$ cat config.mk
export PLATFORM = asap7
export DESIGN_NAME = ps2_frame_receiver
export DESIGN_NICKNAME = d
export VERILOG_FILES = /design/src/rtl/ps2_frame_receiver.sv
export SDC_FILE = /design/constraint.sdc
export NUM_CORES = 1
export LEC_CHECK = 0
export BUFFER_PORTS_ARGS = -buffer_cell BUFx2_ASAP7_75t_R
export CORE_UTILIZATION = 45
export CORNER = TC
export CTS_CLUSTER_SIZE = 28
export DETAILED_ROUTE_END_ITERATION = 10
export PLACE_DENSITY_LB_ADDON = 0.05
export SLEW_MARGIN = 10
export SYNTH_ARGS = -nofsm -noshare
export SYNTH_HDL_FRONTEND = slang
export SYNTH_SLANG_ARGS = --single-unit
$ cat constraint.sdc
# times in ps, capacitances in fF
create_clock -name system_clk -period 423 [get_ports system_clk]
set_input_delay 21.15 -clock system_clk [delete_from_list [all_inputs] [get_ports system_clk]]
set_output_delay 21.15 -clock system_clk [all_outputs]
set_load 2 [all_outputs]
$ cat src/rtl/ps2_frame_receiver.sv
// PS/2 device-to-host deframer with a small FWFT byte FIFO and sticky errors.
// Ports: system_clk/reset (async, active-high); PS2_clk/PS2_data raw pins;
//   rd_en pops the head, clear_errors clears flags; rd_data/rd_valid show
//   the head, fifo_count the fill level; frame_error, timeout_error and
//   overflow are sticky error flags.
module ps2_frame_receiver #(
  parameter int FIFO_AW        = 3,
  parameter int TIMEOUT_CYCLES = 5000
) (
  input  logic             system_clk,
  input  logic             reset,
  input  logic             PS2_clk,
  input  logic             PS2_data,
  input  logic             rd_en,
  input  logic             clear_errors,
  output logic [7:0]       rd_data,
  output logic             rd_valid,
  output logic [FIFO_AW:0] fifo_count,
  output logic             frame_error,
  output logic             timeout_error,
  output logic             overflow
);

  localparam int DEPTH = 1 << FIFO_AW;
  localparam int TW    = $clog2(TIMEOUT_CYCLES + 1);
  localparam logic [FIFO_AW:0] FULL_CNT = (FIFO_AW + 1)'(DEPTH);
  localparam logic [TW-1:0]    TMO_MAX  = TW'(TIMEOUT_CYCLES);

  typedef enum logic [1:0] {
    IDLE, DATA, PARITY, STOP
  } state_t;

  logic clk_s1, clk_s2, clk_d;
  logic dat_s1, dat_s2;
  logic fall;

  state_t        state;
  logic [2:0]    bit_cnt;
  logic [7:0]    shreg;
  logic          par_ok;
  logic [TW-1:0] tmo_cnt;

  logic stop_fall, push_req, ferr_set, tmo_hit;

  logic [7:0]         mem [DEPTH];
  logic [FIFO_AW-1:0] wr_ptr, rd_ptr;
  logic               empty, full, pop, wr, ovf_set;

  always_ff @(posedge system_clk or posedge reset) begin
    if (reset) begin
      clk_s1 <= 1'b1;
      clk_s2 <= 1'b1;
      clk_d  <= 1'b1;
      dat_s1 <= 1'b1;
      dat_s2 <= 1'b1;
    end else begin
      clk_s1 <= PS2_clk;
      clk_s2 <= clk_s1;
      clk_d  <= clk_s2;
      dat_s1 <= PS2_data;
      dat_s2 <= dat_s1;
    end
  end

  assign fall = clk_d & ~clk_s2;

  // Stop-bit outcome is decided combinationally so the FIFO write
  // and the error flag land on the same edge the FSM leaves STOP.
  assign stop_fall = (state == STOP) & fall;
  assign push_req  = stop_fall & dat_s2 & par_ok;
  assign ferr_set  = stop_fall & ~(dat_s2 & par_ok);
  // A fall in the expiry cycle is genuine activity and wins.
  assign tmo_hit   = (state != IDLE) & ~fall & (tmo_cnt == TMO_MAX);

  always_ff @(posedge system_clk or posedge reset) begin
    if (reset) begin
      state   <= IDLE;
      bit_cnt <= 3'd0;
      shreg   <= 8'h00;
      par_ok  <= 1'b0;
      tmo_cnt <= '0;
    end else if (tmo_hit) begin
      state   <= IDLE;
      tmo_cnt <= '0;
    end else begin
      if (state == IDLE || fall) tmo_cnt <= '0;
      else                       tmo_cnt <= tmo_cnt + 1'b1;
      if (fall) begin
        case (state)
          IDLE: if (!dat_s2) begin
            state   <= DATA;
            bit_cnt <= 3'd0;
          end
          DATA: begin
            shreg   <= {dat_s2, shreg[7:1]};
            bit_cnt <= bit_cnt + 3'd1;
            if (bit_cnt == 3'd7) state <= PARITY;
          end
          PARITY: begin
            par_ok <= ^{shreg, dat_s2};
            state  <= STOP;
          end
          default: state <= IDLE;
        endcase
      end
    end
  end

  assign empty = (fifo_count == '0);
  assign full  = (fifo_count == FULL_CNT);
  assign pop   = rd_en & ~empty;
  // When full, a same-cycle pop frees the slot the push needs.
  assign wr      = push_req & (~full | pop);
  assign ovf_set = push_req & full & ~pop;

  always_ff @(posedge system_clk or posedge reset) begin
    if (reset) begin
      for (int i = 0; i < DEPTH; i++) mem[i] <= 8'h00;
      wr_ptr     <= '0;
      rd_ptr     <= '0;
      fifo_count <= '0;
    end else begin
      if (wr) begin
        mem[wr_ptr] <= shreg;
        wr_ptr      <= wr_ptr + 1'b1;
      end
      if (pop) rd_ptr <= rd_ptr + 1'b1;
      case ({wr, pop})
        2'b10:   fifo_count <= fifo_count + 1'b1;
        2'b01:   fifo_count <= fifo_count - 1'b1;
        default: fifo_count <= fifo_count;
      endcase
    end
  end

  assign rd_valid = ~empty;
  assign rd_data  = empty ? 8'h00 : mem[rd_ptr];

  always_ff @(posedge system_clk or posedge reset) begin
    if (reset) begin
      frame_error   <= 1'b0;
      timeout_error <= 1'b0;
      overflow      <= 1'b0;
    end else begin
      frame_error   <= ferr_set | (frame_error & ~clear_errors);
      timeout_error <= tmo_hit | (timeout_error & ~clear_errors);
      overflow      <= ovf_set | (overflow & ~clear_errors);
    end
  end

endmodule

$ cat asap7_excerpts/config.mk
# From asap7/config.mk (excerpt)
# The design's config.mk overrides what is set with ?=.
export DONT_USE_CELLS          = *x1p*_ASAP7* *xp*_ASAP7*
export DONT_USE_CELLS          += SDF* ICG*
export IO_PLACER_H             ?= M4
export IO_PLACER_V             ?= M5
export PLACE_DENSITY ?= 0.60
export MIN_ROUTING_LAYER       ?= M2
export MIN_CLK_ROUTING_LAYER   ?= M4
export MAX_ROUTING_LAYER       ?= M7
$ cat asap7_excerpts/tech.lef
# From asap7/lef/asap7_tech_1x_201209.lef (excerpt)
LAYER M1
  TYPE ROUTING ;
  DIRECTION VERTICAL ;
  PITCH 0.036 ;
  WIDTH 0.018 ;
END M1
LAYER M2
  TYPE ROUTING ;
  DIRECTION HORIZONTAL ;
  WIDTH 0.018 ;
  PITCH 0.045 0.036 ;
END M2
LAYER M3
  TYPE ROUTING ;
  DIRECTION VERTICAL ;
  PITCH 0.036 ;
  WIDTH 0.018 ;
END M3
LAYER M4
  TYPE ROUTING ;
  DIRECTION HORIZONTAL ;
  PITCH 0.048 ;
  WIDTH 0.024 ;
END M4
LAYER M5
  TYPE ROUTING ;
  DIRECTION VERTICAL ;
  PITCH 0.048 ;
  WIDTH 0.024 ;
END M5
LAYER M6
  TYPE ROUTING ;
  DIRECTION HORIZONTAL ;
  PITCH 0.064 ;
  WIDTH 0.032 ;
END M6
LAYER M7
  TYPE ROUTING ;
  DIRECTION VERTICAL ;
  PITCH 0.064 ;
  WIDTH 0.032 ;
  TYPE ROUTING ;
  DIRECTION VERTICAL ;
END M7
# From asap7/lef/asap7sc7p5t_28_R_1x_220121a.lef (excerpt)
SITE asap7sc7p5t
  CLASS CORE ;
  SIZE 0.054 BY 0.270 ;
END asap7sc7p5t
$ cat asap7_excerpts/setRC.tcl
# From asap7/setRC.tcl (excerpt)
# kohm/um and fF/um, for estimates until the routed wires are extracted.
set_layer_rc -layer M2 -resistance 4.62311E-02 -capacitance 1.84542E-01
set_layer_rc -layer M3 -resistance 3.63251E-02 -capacitance 1.53955E-01
set_layer_rc -layer M4 -resistance 2.03083E-02 -capacitance 1.89434E-01
set_layer_rc -layer M5 -resistance 1.93005E-02 -capacitance 1.71593E-01
set_layer_rc -layer M6 -resistance 1.18619E-02 -capacitance 1.76146E-01
set_layer_rc -layer M7 -resistance 1.25311E-02 -capacitance 1.47030E-01
set_wire_rc -signal -resistance 3.23151E-02 -capacitance 1.73323E-01
set_wire_rc -clock -resistance 5.13971E-02 -capacitance 1.44549E-01
$ cat asap7_excerpts/cells.lib
/* An excerpt, not the whole library; the values are those that the flow read. It holds, for a
   selection of cell families, the type with the most instances after synthesis (run 1). It also
   covers part of the worst setup path after layout (run 1). Some of that path's arcs have their
   delay table, with only the index points near the path's slews and loads. Where several tables fit
   an arc's edges, the slowest sets its delay; tables that set no delay on this path are left out.
   Further tables are examples, with their first few index points only. All files have the units and
   conditions of the first. Other cells, attributes and tables are omitted. */
/* asap7/lib/NLDM/asap7sc7p5t_AO_RVT_TT_nldm_211120.lib.gz */
library (asap7sc7p5t_AO_RVT_TT_nldm_211120) {
  delay_model : table_lookup;
  capacitive_load_unit (1,ff);
  leakage_power_unit : "1pW";
  time_unit : "1ps";
  voltage_unit : "1V";
  nom_temperature : 25;
  nom_voltage : 0.7;
  operating_conditions (PVT_0P7V_25C) {
    process : 1;
    temperature : 25;
    voltage : 0.7;
  }
  power_lut_template (power_template_7x7_x1) {
    variable_1 : input_transition_time;
    variable_2 : total_output_net_capacitance;
  }
  cell (AOI21x1_ASAP7_75t_R) {
    area : 0.11664;
    leakage_power () {
      value : 126.959;
    }
    pin (Y) {
      direction : output;
      function : "(!A1 * !B) + (!A2 * !B)";
      internal_power () {
        related_pin : "B";
        when : "(!A1 * !A2)";
        rise_power (power_template_7x7_x1) {
          index_1 ("5, 10");
          index_2 ("0.36, 0.72");
          values ( \
            "0.253657, 0.257604", \
            "0.247912, 0.252821" \
          );
        }
      }
    }
    pin (A1) {
      direction : input;
      capacitance : 1.11252;
    }
    pin (A2) {
      direction : input;
      capacitance : 0.963289;
    }
    pin (B) {
      direction : input;
      capacitance : 1.13437;
    }
  }
}
/* asap7/lib/NLDM/asap7sc7p5t_INVBUF_RVT_TT_nldm_220122.lib.gz */
library (asap7sc7p5t_INVBUF_RVT_TT_nldm_211120) {
  lu_table_template (delay_template_7x7_x1) {
    variable_1 : input_net_transition;
    variable_2 : total_output_net_capacitance;
  }
  cell (BUFx2_ASAP7_75t_R) {
    area : 0.0729;
    pin (Y) {
      direction : output;
      function : "A";
      timing () {
        related_pin : "A";
        timing_sense : positive_unate;
        timing_type : combinational;
        cell_fall (delay_template_7x7_x1) {
          index_1 ("5, 10, 20");
          index_2 ("1.44, 2.88");
          values ( \
            "18.469, 21.5177", \
            "20.1543, 23.2247", \
            "23.8343, 26.8191" \
          );
        }
      }
    }
    pin (A) {
      direction : input;
      capacitance : 0.534279;
    }
  }
  cell (BUFx3_ASAP7_75t_R) {
    area : 0.08748;
    pin (Y) {
      direction : output;
      function : "A";
      timing () {
        related_pin : "A";
        timing_sense : positive_unate;
        timing_type : combinational;
        cell_rise (delay_template_7x7_x1) {
          index_1 ("10, 20");
          index_2 ("11.52, 23.04");
          values ( \
            "31.6066, 46.9681", \
            "34.7612, 50.1283" \
          );
        }
      }
    }
    pin (A) {
      direction : input;
      capacitance : 0.62959;
    }
  }
  cell (INVx1_ASAP7_75t_R) {
    area : 0.04374;
    leakage_power () {
      value : 51.1588;
    }
    pin (Y) {
      direction : output;
      function : "!A";
      timing () {
        related_pin : "A";
        timing_sense : negative_unate;
        timing_type : combinational;
        cell_fall (delay_template_7x7_x1) {
          index_1 ("40, 80, 160");
          index_2 ("2.88, 5.76, 11.52");
          values ( \
            "24.5832, 35.049, 53.655", \
            "33.1966, 47.1425, 68.0362", \
            "44.3655, 63.7283, 92.1292" \
          );
        }
      }
    }
    pin (A) {
      direction : input;
      capacitance : 0.619928;
    }
  }
}
/* asap7/lib/NLDM/asap7sc7p5t_OA_RVT_TT_nldm_211120.lib.gz */
library (asap7sc7p5t_OA_RVT_TT_nldm_211120) {
  lu_table_template (delay_template_7x7_x1) {
    variable_1 : input_net_transition;
    variable_2 : total_output_net_capacitance;
  }
  cell (OA211x2_ASAP7_75t_R) {
    area : 0.11664;
    pin (Y) {
      direction : output;
      function : "(A1 * B * C) + (A2 * B * C)";
      timing () {
        related_pin : "C";
        timing_sense : positive_unate;
        timing_type : combinational;
        when : "(A1 * A2 * B)";
        cell_fall (delay_template_7x7_x1) {
          index_1 ("40, 80");
          index_2 ("1.44, 2.88");
          values ( \
            "49.774, 53.8421", \
            "64.0913, 68.2256" \
          );
        }
      }
    }
    pin (A1) {
      direction : input;
      capacitance : 0.488092;
    }
    pin (A2) {
      direction : input;
      capacitance : 0.516908;
    }
    pin (B) {
      direction : input;
      capacitance : 0.393812;
    }
    pin (C) {
      direction : input;
      capacitance : 0.404454;
    }
  }
}
/* asap7/lib/NLDM/asap7sc7p5t_SEQ_RVT_TT_nldm_220123.lib */
library (asap7sc7p5t_SEQ_RVT_TT_nldm_220123) {
  lu_table_template (delay_template_7x7) {
    variable_1 : input_net_transition;
    variable_2 : total_output_net_capacitance;
  }
  power_lut_template (passive_power_template_7x1) {
    variable_1 : input_transition_time;
  }
  cell (DFFASRHQNx1_ASAP7_75t_R) {
    area : 0.37908;
    leakage_power () {
      value : 288.555;
    }
    pin (QN) {
      direction : output;
      function : "IQN";
      timing () {
        related_pin : "CLK";
        timing_sense : non_unate;
        timing_type : rising_edge;
        cell_rise (delay_template_7x7) {
          index_1 ("20, 40");
          index_2 ("0.72, 1.44, 2.88");
          values ( \
            "56.3661, 61.5683, 70.0939", \
            "61.9452, 67.1315, 75.668" \
          );
        }
      }
    }
    pin (CLK) {
      direction : input;
      capacitance : 0.462899;
      internal_power () {
        when : "(!D * !RESETN * !SETN * !QN)";
        rise_power (passive_power_template_7x1) {
          index_1 ("5, 10");
          values ( \
            "0.267014, 0.264108" \
          );
        }
      }
    }
    pin (D) {
      direction : input;
      capacitance : 0.561679;
    }
    pin (RESETN) {
      direction : input;
      capacitance : 0.73979;
    }
    pin (SETN) {
      direction : input;
      capacitance : 1.07945;
    }
    ff (IQN,IQNN) {
      clear : "!SETN";
      clocked_on : "CLK";
      next_state : "!D";
      preset : "!RESETN";
    }
  }
}
/* asap7/lib/NLDM/asap7sc7p5t_SIMPLE_RVT_TT_nldm_211120.lib.gz */
library (asap7sc7p5t_SIMPLE_RVT_TT_nldm_211120) {
  lu_table_template (delay_template_7x7_x1) {
    variable_1 : input_net_transition;
    variable_2 : total_output_net_capacitance;
  }
  cell (AND2x2_ASAP7_75t_R) {
    area : 0.08748;
    leakage_power () {
      value : 149.786;
    }
    pin (Y) {
      direction : output;
      function : "(A * B)";
    }
    pin (A) {
      direction : input;
      capacitance : 0.483326;
    }
    pin (B) {
      direction : input;
      capacitance : 0.526322;
    }
  }
  cell (AND3x1_ASAP7_75t_R) {
    area : 0.08748;
    pin (Y) {
      direction : output;
      function : "(A * B * C)";
      timing () {
        related_pin : "B";
        timing_sense : positive_unate;
        timing_type : combinational;
        cell_fall (delay_template_7x7_x1) {
          index_1 ("5, 10, 20, 40");
          index_2 ("0.72, 1.44");
          values ( \
            "14.5214, 17.1845", \
            "16.3601, 19.0343", \
            "19.7583, 22.4385", \
            "24.8667, 27.6454" \
          );
        }
      }
    }
    pin (A) {
      direction : input;
      capacitance : 0.589755;
    }
    pin (B) {
      direction : input;
      capacitance : 0.553015;
    }
    pin (C) {
      direction : input;
      capacitance : 0.55229;
    }
  }
  cell (NAND2x1_ASAP7_75t_R) {
    area : 0.08748;
    leakage_power () {
      value : 91.2355;
    }
    pin (Y) {
      direction : output;
      function : "(!A) + (!B)";
    }
    pin (A) {
      direction : input;
      capacitance : 0.990183;
    }
    pin (B) {
      direction : input;
      capacitance : 0.990331;
    }
  }
  cell (OR3x1_ASAP7_75t_R) {
    area : 0.08748;
    pin (Y) {
      direction : output;
      function : "(A) + (B) + (C)";
      timing () {
        related_pin : "C";
        timing_sense : positive_unate;
        timing_type : combinational;
        cell_fall (delay_template_7x7_x1) {
          index_1 ("5, 10, 20");
          index_2 ("1.44, 2.88");
          values ( \
            "31.5357, 37.4773", \
            "32.6708, 38.621", \
            "34.7543, 40.6799" \
          );
        }
      }
    }
    pin (A) {
      direction : input;
      capacitance : 0.591509;
    }
    pin (B) {
      direction : input;
      capacitance : 0.553062;
    }
    pin (C) {
      direction : input;
      capacitance : 0.553348;
    }
  }
}
-- Use of the excerpt's cells after synthesis (run 1)
- instances and area (cell type ; number ; total area (µm²)):
    DFFASRHQNx1 ; 109 ; 41.320
    AND2x2 ; 81 ; 7.086
    AOI21x1 ; 73 ; 8.515
    INVx1 ; 59 ; 2.581
    NAND2x1 ; 46 ; 4.024
    OA211x2 ; 33 ; 3.849
    OR3x1 ; 31 ; 2.712
    BUFx2 ; 26 ; 1.895
    AND3x1 ; 20 ; 1.750
    BUFx3 ; 5 ; 0.437
    types not in the excerpt (22) ; 85 ; 10.454
    total ; 568 ; 84.622

-- Worst setup path after layout (run 1), arc by arc
Loads are pin plus wire capacitance. Wire resistance can move a delay away from a plain table lookup.
- kind: register to output
- launch clock arrival: 66.7 ps
- arc by arc (cell type ; arc ; transitions ; input wire delay (ps) ; input transition (ps) ; output load (fF) ; arc delay (ps)):
    DFFASRHQNx1 ; CLK->QN ; rise->rise ; 0.0 ; 30.5 ; 0.67 ; 58.9
    BUFx3 ; A->Y ; rise->rise ; 0.0 ; 18.1 ; 12.75 ; 35.0
    INVx1 ; A->Y ; rise->fall ; 1.9 ; 43.8 ; 9.26 ; 46.1
    OA211x2 ; C->Y ; fall->fall ; 3.6 ; 73.8 ; 1.36 ; 61.6
    OR3x1 ; C->Y ; fall->fall ; 0.2 ; 16.1 ; 1.66 ; 34.8
    AND3x1 ; B->Y ; fall->fall ; 0.3 ; 19.8 ; 0.61 ; 19.3
    BUFx2 ; A->Y ; fall->fall ; 0.0 ; 8.8 ; 2.19 ; 21.3
- arrival time: 349.9 ps
- required time: 401.9 ps
- slack: 52.0 ps

==> metrics.csv, run 1 <==
stage,metric,value,unit
status,status,completed,
finish,drive_gt1_share,29.9,%
critical_path,worstPathRequired,402,ps
cts,root_buffer,BUFx4,
cts,cts_tree,built,
grt,grt_pass1_wl,2590,um
die,fp.dieH,15.7,um
cts,cts_buffer_depth,2,
logic_synthesis,syn_area,84.6,sq um
route,totalWireLength,1640,um
grt,overflow,0,
die,rows,50,
sta,grt_setup_unrepaired,no,
sta,post-route-period-util,87.7,%
route,post-route-drc-count,0,
sta,min_period,371,ps
logic_synthesis,post-synth-top-area-cell,DFFASRHQNx1,
route,post_drt_via_cell_ratio,6.74,
power_and_ir_drop,power_density,11000,nW/um^2
place,hpwl,1160,um
cts,clk_latency,68,ps
grt,grt_max_degree,76,
logic_synthesis,synth_top_flop_cell,DFFASRHQNx1,
die,start_util,45.9,%
job,maxCapViolCount,0,
sta,worst_slack,52.0,ps
logic_synthesis,synth_cells,568,
logic_synthesis,synth_area_leaders,"DFFASRHQNx1 49%, AOI21x1 10%, AND2x2 8.4%",
critical_path,start_kind,flip-flop,
die,die_w,15.7,um
sta,drv_slew,0,
finish,post-route-util,51.4,%
sta,fin_skew,4.74,ps
place,io_buffers,21,
logic_synthesis,ys_seq_area_share,48.8,%
sta,worstMarginPinSlew,181,ps
cts,postCtsResizedCells,0,
power_and_ir_drop,p_leak,70.2,nW
sta,max-slew-margin-rel,43.5,%
logic_synthesis,synth_top_area_share,48.8,%
critical_path,worstSetupEndpointType,output port,
logic_synthesis,synth_most_common_cell,DFFASRHQNx1,
worst_hold_path,hold_class,in -> async,
cts,clk_pin_slew_worst_paths,31,ps
die,pin_count,22,
power_and_ir_drop,power,1.04,mW
power_and_ir_drop,peakVddDrop,0.00286,V
critical_path,arrival,350,ps
route,drtIter0Drc,113,
finish,antenna_cells,0,
sta,holdWs,1.19,ps
logic_synthesis,syn_area_per_cell,0.149,sq um
cts,h-tree-depth,3,
critical_path,rr_worst_depth,7,
place,dp_slack,73.1,ps
logic_synthesis,async_reset_ff_share,100,%
grt,grt_pass1_vias,4856,
logic_synthesis,yosys_warnings,1,
logic_synthesis,ys_types,32,
critical_path,critPathMaxFanout,19,
place,place_congestion,0.542,
route,wl_per_cell,2.03,um
finish,fin_nets,708,
critical_path,critPathKind,reg -> out,
die,die_area,247,sq um
logic_synthesis,ys_ff_latch,109,
finish,areaGrowthSynthToFinish,12.0,%
sta,tns,0,ps
route,num_vias,5426,
cts,numCtsBuffers,9,
sta,final-hold-violation-count,0,
grt,track_usage,8.38,%
cts,cts_sinks,109,
route,firstDrtPassIters,3,
route,ant_nets,0,
sta,fmax,2700,MHz
logic_synthesis,synthTopCellsByCount,"109 x DFFASRHQNx1, 81 x AND2x2, 73 x AOI21x1",
sta,timing.final.setup_violations,0,
die,core_area,184,sq um
## report_power, final
| group | leakage, nW | total, mW | internal (mW) | switching, mW |
|---|---|---|---|---|
| clock | 1.76 | 0.155 | 0.0547 | 0.0999 |
| sequential | 21.0 | 0.403 | 0.333 | 0.0699 |
| combinational | 47.4 | 0.482 | 0.232 | 0.250 |
## critical path, cell delays in order, from the launching register on
cell,delay [ps]
DFFASRHQNx1,59
BUFx3,35
INVx1,46
OA211x2,62
OR3x1,35
AND3x1,19
BUFx2,21
## kinds of logic (layout without fill, tap and decap cells)
kind of cell,Yosys count,after routing,share of synthesized area [%]
AND/OR/NAND/NOR,218,218,23.3
AO/OA/AOI/OAI,129,129,17.9
buffers and inverters,92,121,6.29
XOR/XNOR,18,18,3.41
flip-flops,109,109,48.8
other,1,109,0.0517
adder cells (fa/ha/maj),1,1,0.241
## metrics by stage
| stage | instance area (sq um) | instances |
|---|---|---|
| 2_1_floorplan | 89.4 | 676 |
| 3_3_place_gp | 92.2 | 775 |
| 3_5_place_dp | 92.2 | 775 |
| 4_1_cts | 94.8 | 805 |
| 5_1_grt | 94.8 | 805 |
| 6_report | 94.8 | 805 |
## flip-flops by register name, indices dropped and copies added (netlist names)
signal / cells
mem: 64
tmo_cnt: 13
shreg: 8
fifo_count: 4
bit_cnt: 3
rd_ptr: 3
wr_ptr: 3
state: 2
clk_d: 1
clk_s1: 1
clk_s2: 1
dat_s1: 1
dat_s2: 1
frame_error: 1
overflow: 1
par_ok: 1
timeout_error: 1
## path summary, 6_finish.rpt
check / from / end / slack (ps)
hold / removal: reset / tmo_cnt[7]$_DFF_PP0_ / 1
setup / recovery: rd_ptr[1]$_DFFE_PP0P_ / rd_data[4] / 52
max in group asynchronous: reset / mem[28]$_DFFE_PP0P_ / 296
setup reg to reg: par_ok$_DFFE_PP0P_ / fifo_count[2]$_DFFE_PP0P_ / 64
hold reg to reg: dat_s1$_DFF_PP1_ / dat_s2$_DFF_PP1_ / 47
min in group system_clk: clear_errors / timeout_error$_DFF_PP0_ / 9
## placed cells by master, fill, tap and decap left out, types with 10 or more instances in the layout
cell type and count:
DFFASRHQNx1 109, TIEHIx1 109, AND2x2 81, AOI21x1 73, INVx1 58, NAND2x1 46
BUFx2 38, OA211x2 33, OR3x1 31, AND3x1 20, XNOR2x2 15, AND4x1 10
## area by class of cell
type,instances,area [sq um]
Multi-Input combinational cell,366,37.9
Sequential cell,109,41.3
Clock buffer,12,1.24
Tie cell,109,4.77
Clock inverter,3,0.262
Tap cell,100,2.92
Fill cell,1008,89.7
Timing Repair Buffer,47,3.70
Inverter,59,2.61
## timing repair
action / 4_1_cts / 5_1_grt
endpoints found under the hold margin: 40 / 0
hold buffers: 15 / 0
setup buffers: 0 / 0
## per-layer routing
| metal | wire length [um] | up-vias | GRT usage (%) |
|---|---|---|---|
| M1 | - | 2041 | - |
| M4 | 110 | 22 | 1.84 |
| M3 | 868 | 217 | 17.6 |
| M6 | 0 | 0 | 0 |
| M5 | 23 | 0 | 1.95 |
| M2 | 632 | 3146 | 19.4 |
| M7 | 0 | - | 0 |
Note: power is estimated with default switching activity, not from simulation.
==> run 2, diff against run 1 <==
CELL_PAD_IN_SITES_DETAIL_PLACEMENT = 1   (was unset)
CELL_PAD_IN_SITES_GLOBAL_PLACEMENT = 1   (was unset)
CORE_ASPECT_RATIO = 1.75   (was unset)
MAX_ROUTING_LAYER = M5   (was unset)
==> run 2 against run 1 <==
Highest routed layer unchanged. Critical path depth did not move. Combinational power rose by 4%. Global-route usage rose by 3.2 points.
==> metrics.csv, run 2 (synthesis results as in run 1) <==
stage,metric,value,unit
sta,grt_setup_unrepaired,no,
route,firstDrtPassIters,3,
sta,final-hold-violation-count,0,
power_and_ir_drop,peakVddDrop,0.00386,V
cts,numCtsBuffers,9,
critical_path,critPathMaxStageDelay,64,ps
finish,areaGrowthSynthToFinish,13.3,%
die,rows,66,
die,start_util,46.0,%
finish,fin_nets,709,
sta,fmax,2580,MHz
critical_path,critPathMaxFanout,67,
critical_path,worstPathRequired,402,ps
cts,clk_pin_slew_worst_paths,28,ps
route,drtIter0Drc,109,
sta,tns,0,ps
power_and_ir_drop,p_comb_share,47.9,%
cts,cts_buffer_depth,2,
sta,post-route-period-util,91.5,%
die,die_w,12.4,um
sta,timing.final.setup_violations,0,
cts,h-tree-depth,3,
grt,grt_pass1_vias,5298,
sta,holdWs,1.41,ps
job,maxCapViolCount,0,
sta,fin_skew,5.13,ps
grt,track_usage,11.5,%
power_and_ir_drop,switchingPower,0.416,mW
die,core_area,184,sq um
critical_path,cpMaxStageDelayCell,DFFASRHQNx1,
critical_path,path_cells,BUFx6f > NAND2x1 > OA211x2 > OR3x1 > AND3x1 > BUFx2,
die,pin_count,22,
critical_path,start_kind,flip-flop,
sta,worst_slack,36.0,ps
status,status,completed,
route,totalWireLength,1750,um
finish,antenna_cells,0,
power_and_ir_drop,clkPwrFrac,14.9,%
die,die_area,249,sq um
die,fp.dieH,20.1,um
place,dp.cells,809,
place,place_congestion,0.579,
power_and_ir_drop,power,1.05,mW
place,hpwl,1290,um
cts,clk_latency,67,ps
grt,grt_max_degree,69,
place,place_area,93.3,sq um
critical_path,critPathKind,reg -> out,
route,post-route-drc-count,0,
cts,postCtsResizedCells,0,
route,num_vias,5416,
finish,final_cell_mix,"109 x DFFASRHQNx1, 109 x TIEHIx1, 81 x AND2x2",
sta,min_period,387,ps
power_and_ir_drop,seq_power_share,37.2,%
critical_path,worstSetupEndpointType,output port,
cts,cts_sinks,109,
sta,max-slew-margin-rel,17.3,%
finish,top_register,mem,
power_and_ir_drop,p_sw_share,39.7,%
critical_path,arrival,366,ps
worst_hold_path,hold_class,in -> async,
finish,design_area,95.8,sq um
cts,root_buffer,BUFx4,
critical_path,r2r_slack,47,ps
finish,finalNonFillerCells,838,
power_and_ir_drop,p_leak,70.5,nW
grt,grt_pass1_wl,2790,um
cts,cts_tree,built,
route,wl_per_cell,2.09,um
finish,post-route-util,52.1,%
finish,largest_reg_flops,64,
sta,drv_slew,0,
route,ant_nets,0,
finish,drive_gt1_share,30.0,%
place,dp_slack,55.3,ps
grt,overflow,0,
place,io_buffers,21,
power_and_ir_drop,power_density,10900,nW/um^2
route,post_drt_via_cell_ratio,6.46,
power_and_ir_drop,internal_power,0.630,mW
finish,largestRegisters,"mem (64), tmo_cnt (13), shreg (8)",
sta,worstMarginPinSlew,265,ps
-- run 2: cell count changes in the layout (fill, tap and decap cells not counted), sizes merged --
cell / change
BUF: +3
INV: -2
-- run 2: power by group through the flow --
stage / registers (mW) / clock network, mW / logic [mW]
floorplan: 0.383 / 0 / 0.427
global placement: 0.397 / 0 / 0.499
detailed placement: 0.398 / 0 / 0.503
CTS: 0.389 / 0.160 / 0.506
global route: 0.393 / 0.166 / 0.528
finish: 0.389 / 0.156 / 0.501
-- run 2: worst max-delay path, delay by kind of cell, from the launching register on --
kind            cells  cell delay (ps)
compound gates      1               34
buf+inv             2               56
simple gates        3               88
flops               1               64
-- run 2: worst paths after layout --
path / start / depth (start not counted) / to
max in group asynchronous: reset / 3 / clk_s1$_DFF_PP1_
min reg2reg: clk_s1$_DFF_PP1_ / 1 / clk_s2$_DFF_PP1_
max reg2reg: par_ok$_DFFE_PP0P_ / 5 / mem[61]$_DFFE_PP0P_
min: reset / 3 / tmo_cnt[12]$_DFF_PP0_
min in group system_clk: clear_errors / 5 / timeout_error$_DFF_PP0_
max: rd_ptr[0]$_DFFE_PP0P_ / 6 / rd_data[7]
-- run 2: layer usage --
metal,wire length (um),vias up,track usage [%]
M1,-,2043,-
M2,625,3166,18.3
M3,1010,183,20.8
M4,82,24,1.46
M5,26,0,1.99
M6,0,0,-
M7,0,-,-
-- run 2: repair_timing --
item                                   4_1_cts  5_1_grt
endpoints found under the hold margin       10        1
hold buffers                                13        1
setup buffers                                0        0
-- run 2: area by class of cell --
class / count / area, sq um
fillers: 1245 / 87.9
clock buffers: 14 / 1.49
well taps: 132 / 3.85
inverters: 59 / 2.61
clock inverters: 1 / 0.0729
repair buffers: 48 / 3.81
flip-flops and latches: 109 / 41.3
tie cells: 109 / 4.77
multi-input cells: 366 / 37.9
==> run 3, diff against run 2 <==
RECOVER_POWER = 100   (was unset)
==> run 3 against run 2 <==
The flow now finishes with violations (capacitance limit, slew limit). Sequential share of layout area increased by 0.079 points. Routed wire length barely moved. Critical path type unchanged. Core utilization is 0.095 points lower. Critical endpoint unchanged. Cell area fell by 0.18%. Global-route usage did not move. Critical path depth stayed put. Setup slack better by 7.2 ps.
==> metrics.csv, run 3 (synthesis results as in run 1) <==
stage,metric,value,unit
die,rows,66,
die,core_area,184,sq um
critical_path,r2r_slack,46,ps
power_and_ir_drop,switchingPower,0.415,mW
cts,root_buffer,BUFx4,
finish,multiInputGateArea,37.9,sq um
cts,cts_hold_buf,13,
status,violations,"capacitance limit, slew limit",
cts,numCtsBuffers,9,
power_and_ir_drop,p_sw_share,39.7,%
sta,post-route-period-util,89.8,%
power_and_ir_drop,p_leak,70.1,nW
status,status,"complete, but fails checks",
finish,fin_nets,709,
place,place_area,93.3,sq um
finish,design_area,95.7,sq um
critical_path,worstPathRequired,402,ps
finish,largest_reg_flops,64,
die,die_area,249,sq um
place,place_congestion,0.579,
cts,postCtsResizedCells,0,
finish,final_cell_mix,"109 x DFFASRHQNx1, 109 x TIEHIx1, 82 x AND2x2",
sta,fin_skew,5.13,ps
die,die_w,12.4,um
sta,worstMarginPinSlew,636,ps
critical_path,critPathMaxStageDelay,64,ps
route,ant_nets,0,
route,drtIter0Drc,107,
sta,worst_slack,43.3,ps
power_and_ir_drop,seq_power_share,37.3,%
cts,cts_setup_buffers,0,
cts,cts_sinks,109,
critical_path,r2r-end,fifo_count[2]$_DFFE_PP0P_,
finish,largestRegisters,"mem (64), tmo_cnt (13), shreg (8)",
grt,grt_max_degree,69,
sta,fmax,2630,MHz
finish,antenna_cells,0,
finish,areaGrowthSynthToFinish,13.1,%
sta,drv_slew,69,
finish,top_register,mem,
critical_path,rr_worst_depth,7,
worst_hold_path,whs_endpoint,timeout_error$_DFF_PP0_,
finish,seqCellArea,41.3,sq um
critical_path,crit_start,rd_ptr[0]$_DFFE_PP0P_,
power_and_ir_drop,internal_power,0.630,mW
worst_hold_path,hold_class,in -> reg,
worst_hold_path,whs_path_depth,5,
critical_path,r2r-start,par_ok$_DFFE_PP0P_,
worst_hold_path,min_from,clear_errors,
grt,track_usage,11.5,%
route,wl_per_cell,2.09,um
sta,max-slew-margin-rel,-98.9,%
grt,overflow,0,
critical_path,start_kind,flip-flop,
critical_path,worstSetupEndpointType,output port,
route,firstDrtPassIters,3,
route,num_vias,5410,
critical_path,path_cells,BUFx6f > NAND2x1 > OA211x2 > OR3x1 > AND3x1 > BUFx2,
die,start_util,46.0,%
power_and_ir_drop,p_comb_share,47.8,%
grt,grt_pass1_vias,5298,
sta,final-hold-violation-count,0,
place,dp_slack,55.3,ps
cts,cts_tree,built,
route,post-route-drc-count,0,
place,hpwl,1290,um
sta,tns,0,ps
finish,drive_gt1_share,29.9,%
job,maxCapViolCount,1,
cts,clk_pin_slew_worst_paths,29,ps
die,fp.dieH,20.1,um
cts,h-tree-depth,3,
grt,grt_pass1_wl,2790,um
finish,n_fill_cell,1246,
critical_path,cpMaxStageDelayCell,DFFASRHQNx1,
die,pin_count,22,
critical_path,arrival,359,ps
cts,clk_latency,67,ps
cts,cts_buffer_depth,2,
place,io_buffers,21,
route,totalWireLength,1750,um
sta,timing.final.setup_violations,0,
route,post_drt_via_cell_ratio,6.46,
sta,min_period,380,ps
power_and_ir_drop,peakVddDrop,0.00387,V
sta,grt_setup_unrepaired,no,
power_and_ir_drop,clkPwrFrac,14.9,%
power_and_ir_drop,power_density,10900,nW/um^2
critical_path,critPathKind,reg -> out,
critical_path,critPathMaxFanout,67,
[run 3: cell types whose count changed in the layout (fill, tap and decap cells not counted)]
cell / before / now
BUFx2: 38 / 40
AND2x2: 81 / 82
AND2x4: 1 / 0
BUFx3: 11 / 10
BUFx6f: 2 / 1
INVx1: 58 / 59
INVx3: 2 / 1
[run 3: metrics by stage]
stage	hold WS [ps]	util (%)	power (mW)	cells
global route	7.07	52.1	1.09	838
CTS	1.89	52.1	1.05	837
finish	9.94	52.1	1.04	838
global placement	26.7	50.7	0.896	809
floorplan	10.8	-	0.810	676
detailed placement	26.6	50.7	0.902	809
[run 3: power groups by stage]
| stage | clock (mW) | combinational [mW] | sequential, mW |
|---|---|---|---|
| 2_1_floorplan | 0 | 0.427 | 0.383 |
| 3_3_place_gp | 0 | 0.499 | 0.397 |
| 3_5_place_dp | 0 | 0.503 | 0.398 |
| 4_1_cts | 0.160 | 0.506 | 0.389 |
| 5_1_grt | 0.166 | 0.527 | 0.394 |
| 6_report | 0.156 | 0.500 | 0.389 |
[run 3: worst max path at each step]
stage	to	slack [ps]	cells past startpoint
after floorplan	fifo_count[2]$_DFFE_PP0P_	88	9
after global placement	mem[37]$_DFFE_PP0P_	63	5
after detailed placement	mem[29]$_DFFE_PP0P_	55	5
after CTS	rd_data[7]	41	6
after global routing	rd_data[7]	27	6
final	rd_data[7]	43	6
[run 3: worst max-delay path: cells and delay by family (launching register included)]
kind | cells | cell delay, ps
simple gates | 3 | 86
flops | 1 | 64
buf+inv | 2 | 56
compound gates | 1 | 34
[run 3: per-layer routing]
metal | GRT usage, % | vias up | wire, um
M1 | - | 2043 | -
M2 | 18.3 | 3168 | 627
M3 | 20.8 | 175 | 1010
M4 | 1.46 | 24 | 80
M5 | 1.99 | 0 | 26
M6 | - | 0 | 0
M7 | - | - | 0
[run 3: cell type report]
| cell class | count | area share (%) |
|---|---|---|
| tie | 109 | 4.98 |
| inverter | 59 | 2.70 |
| clock buffer | 14 | 1.55 |
| sequential | 109 | 43.2 |
| clock inverter | 1 | 0.0762 |
| tap | 132 | 4.02 |
| multi-input combinational | 366 | 39.6 |
| timing repair buffer | 48 | 3.89 |
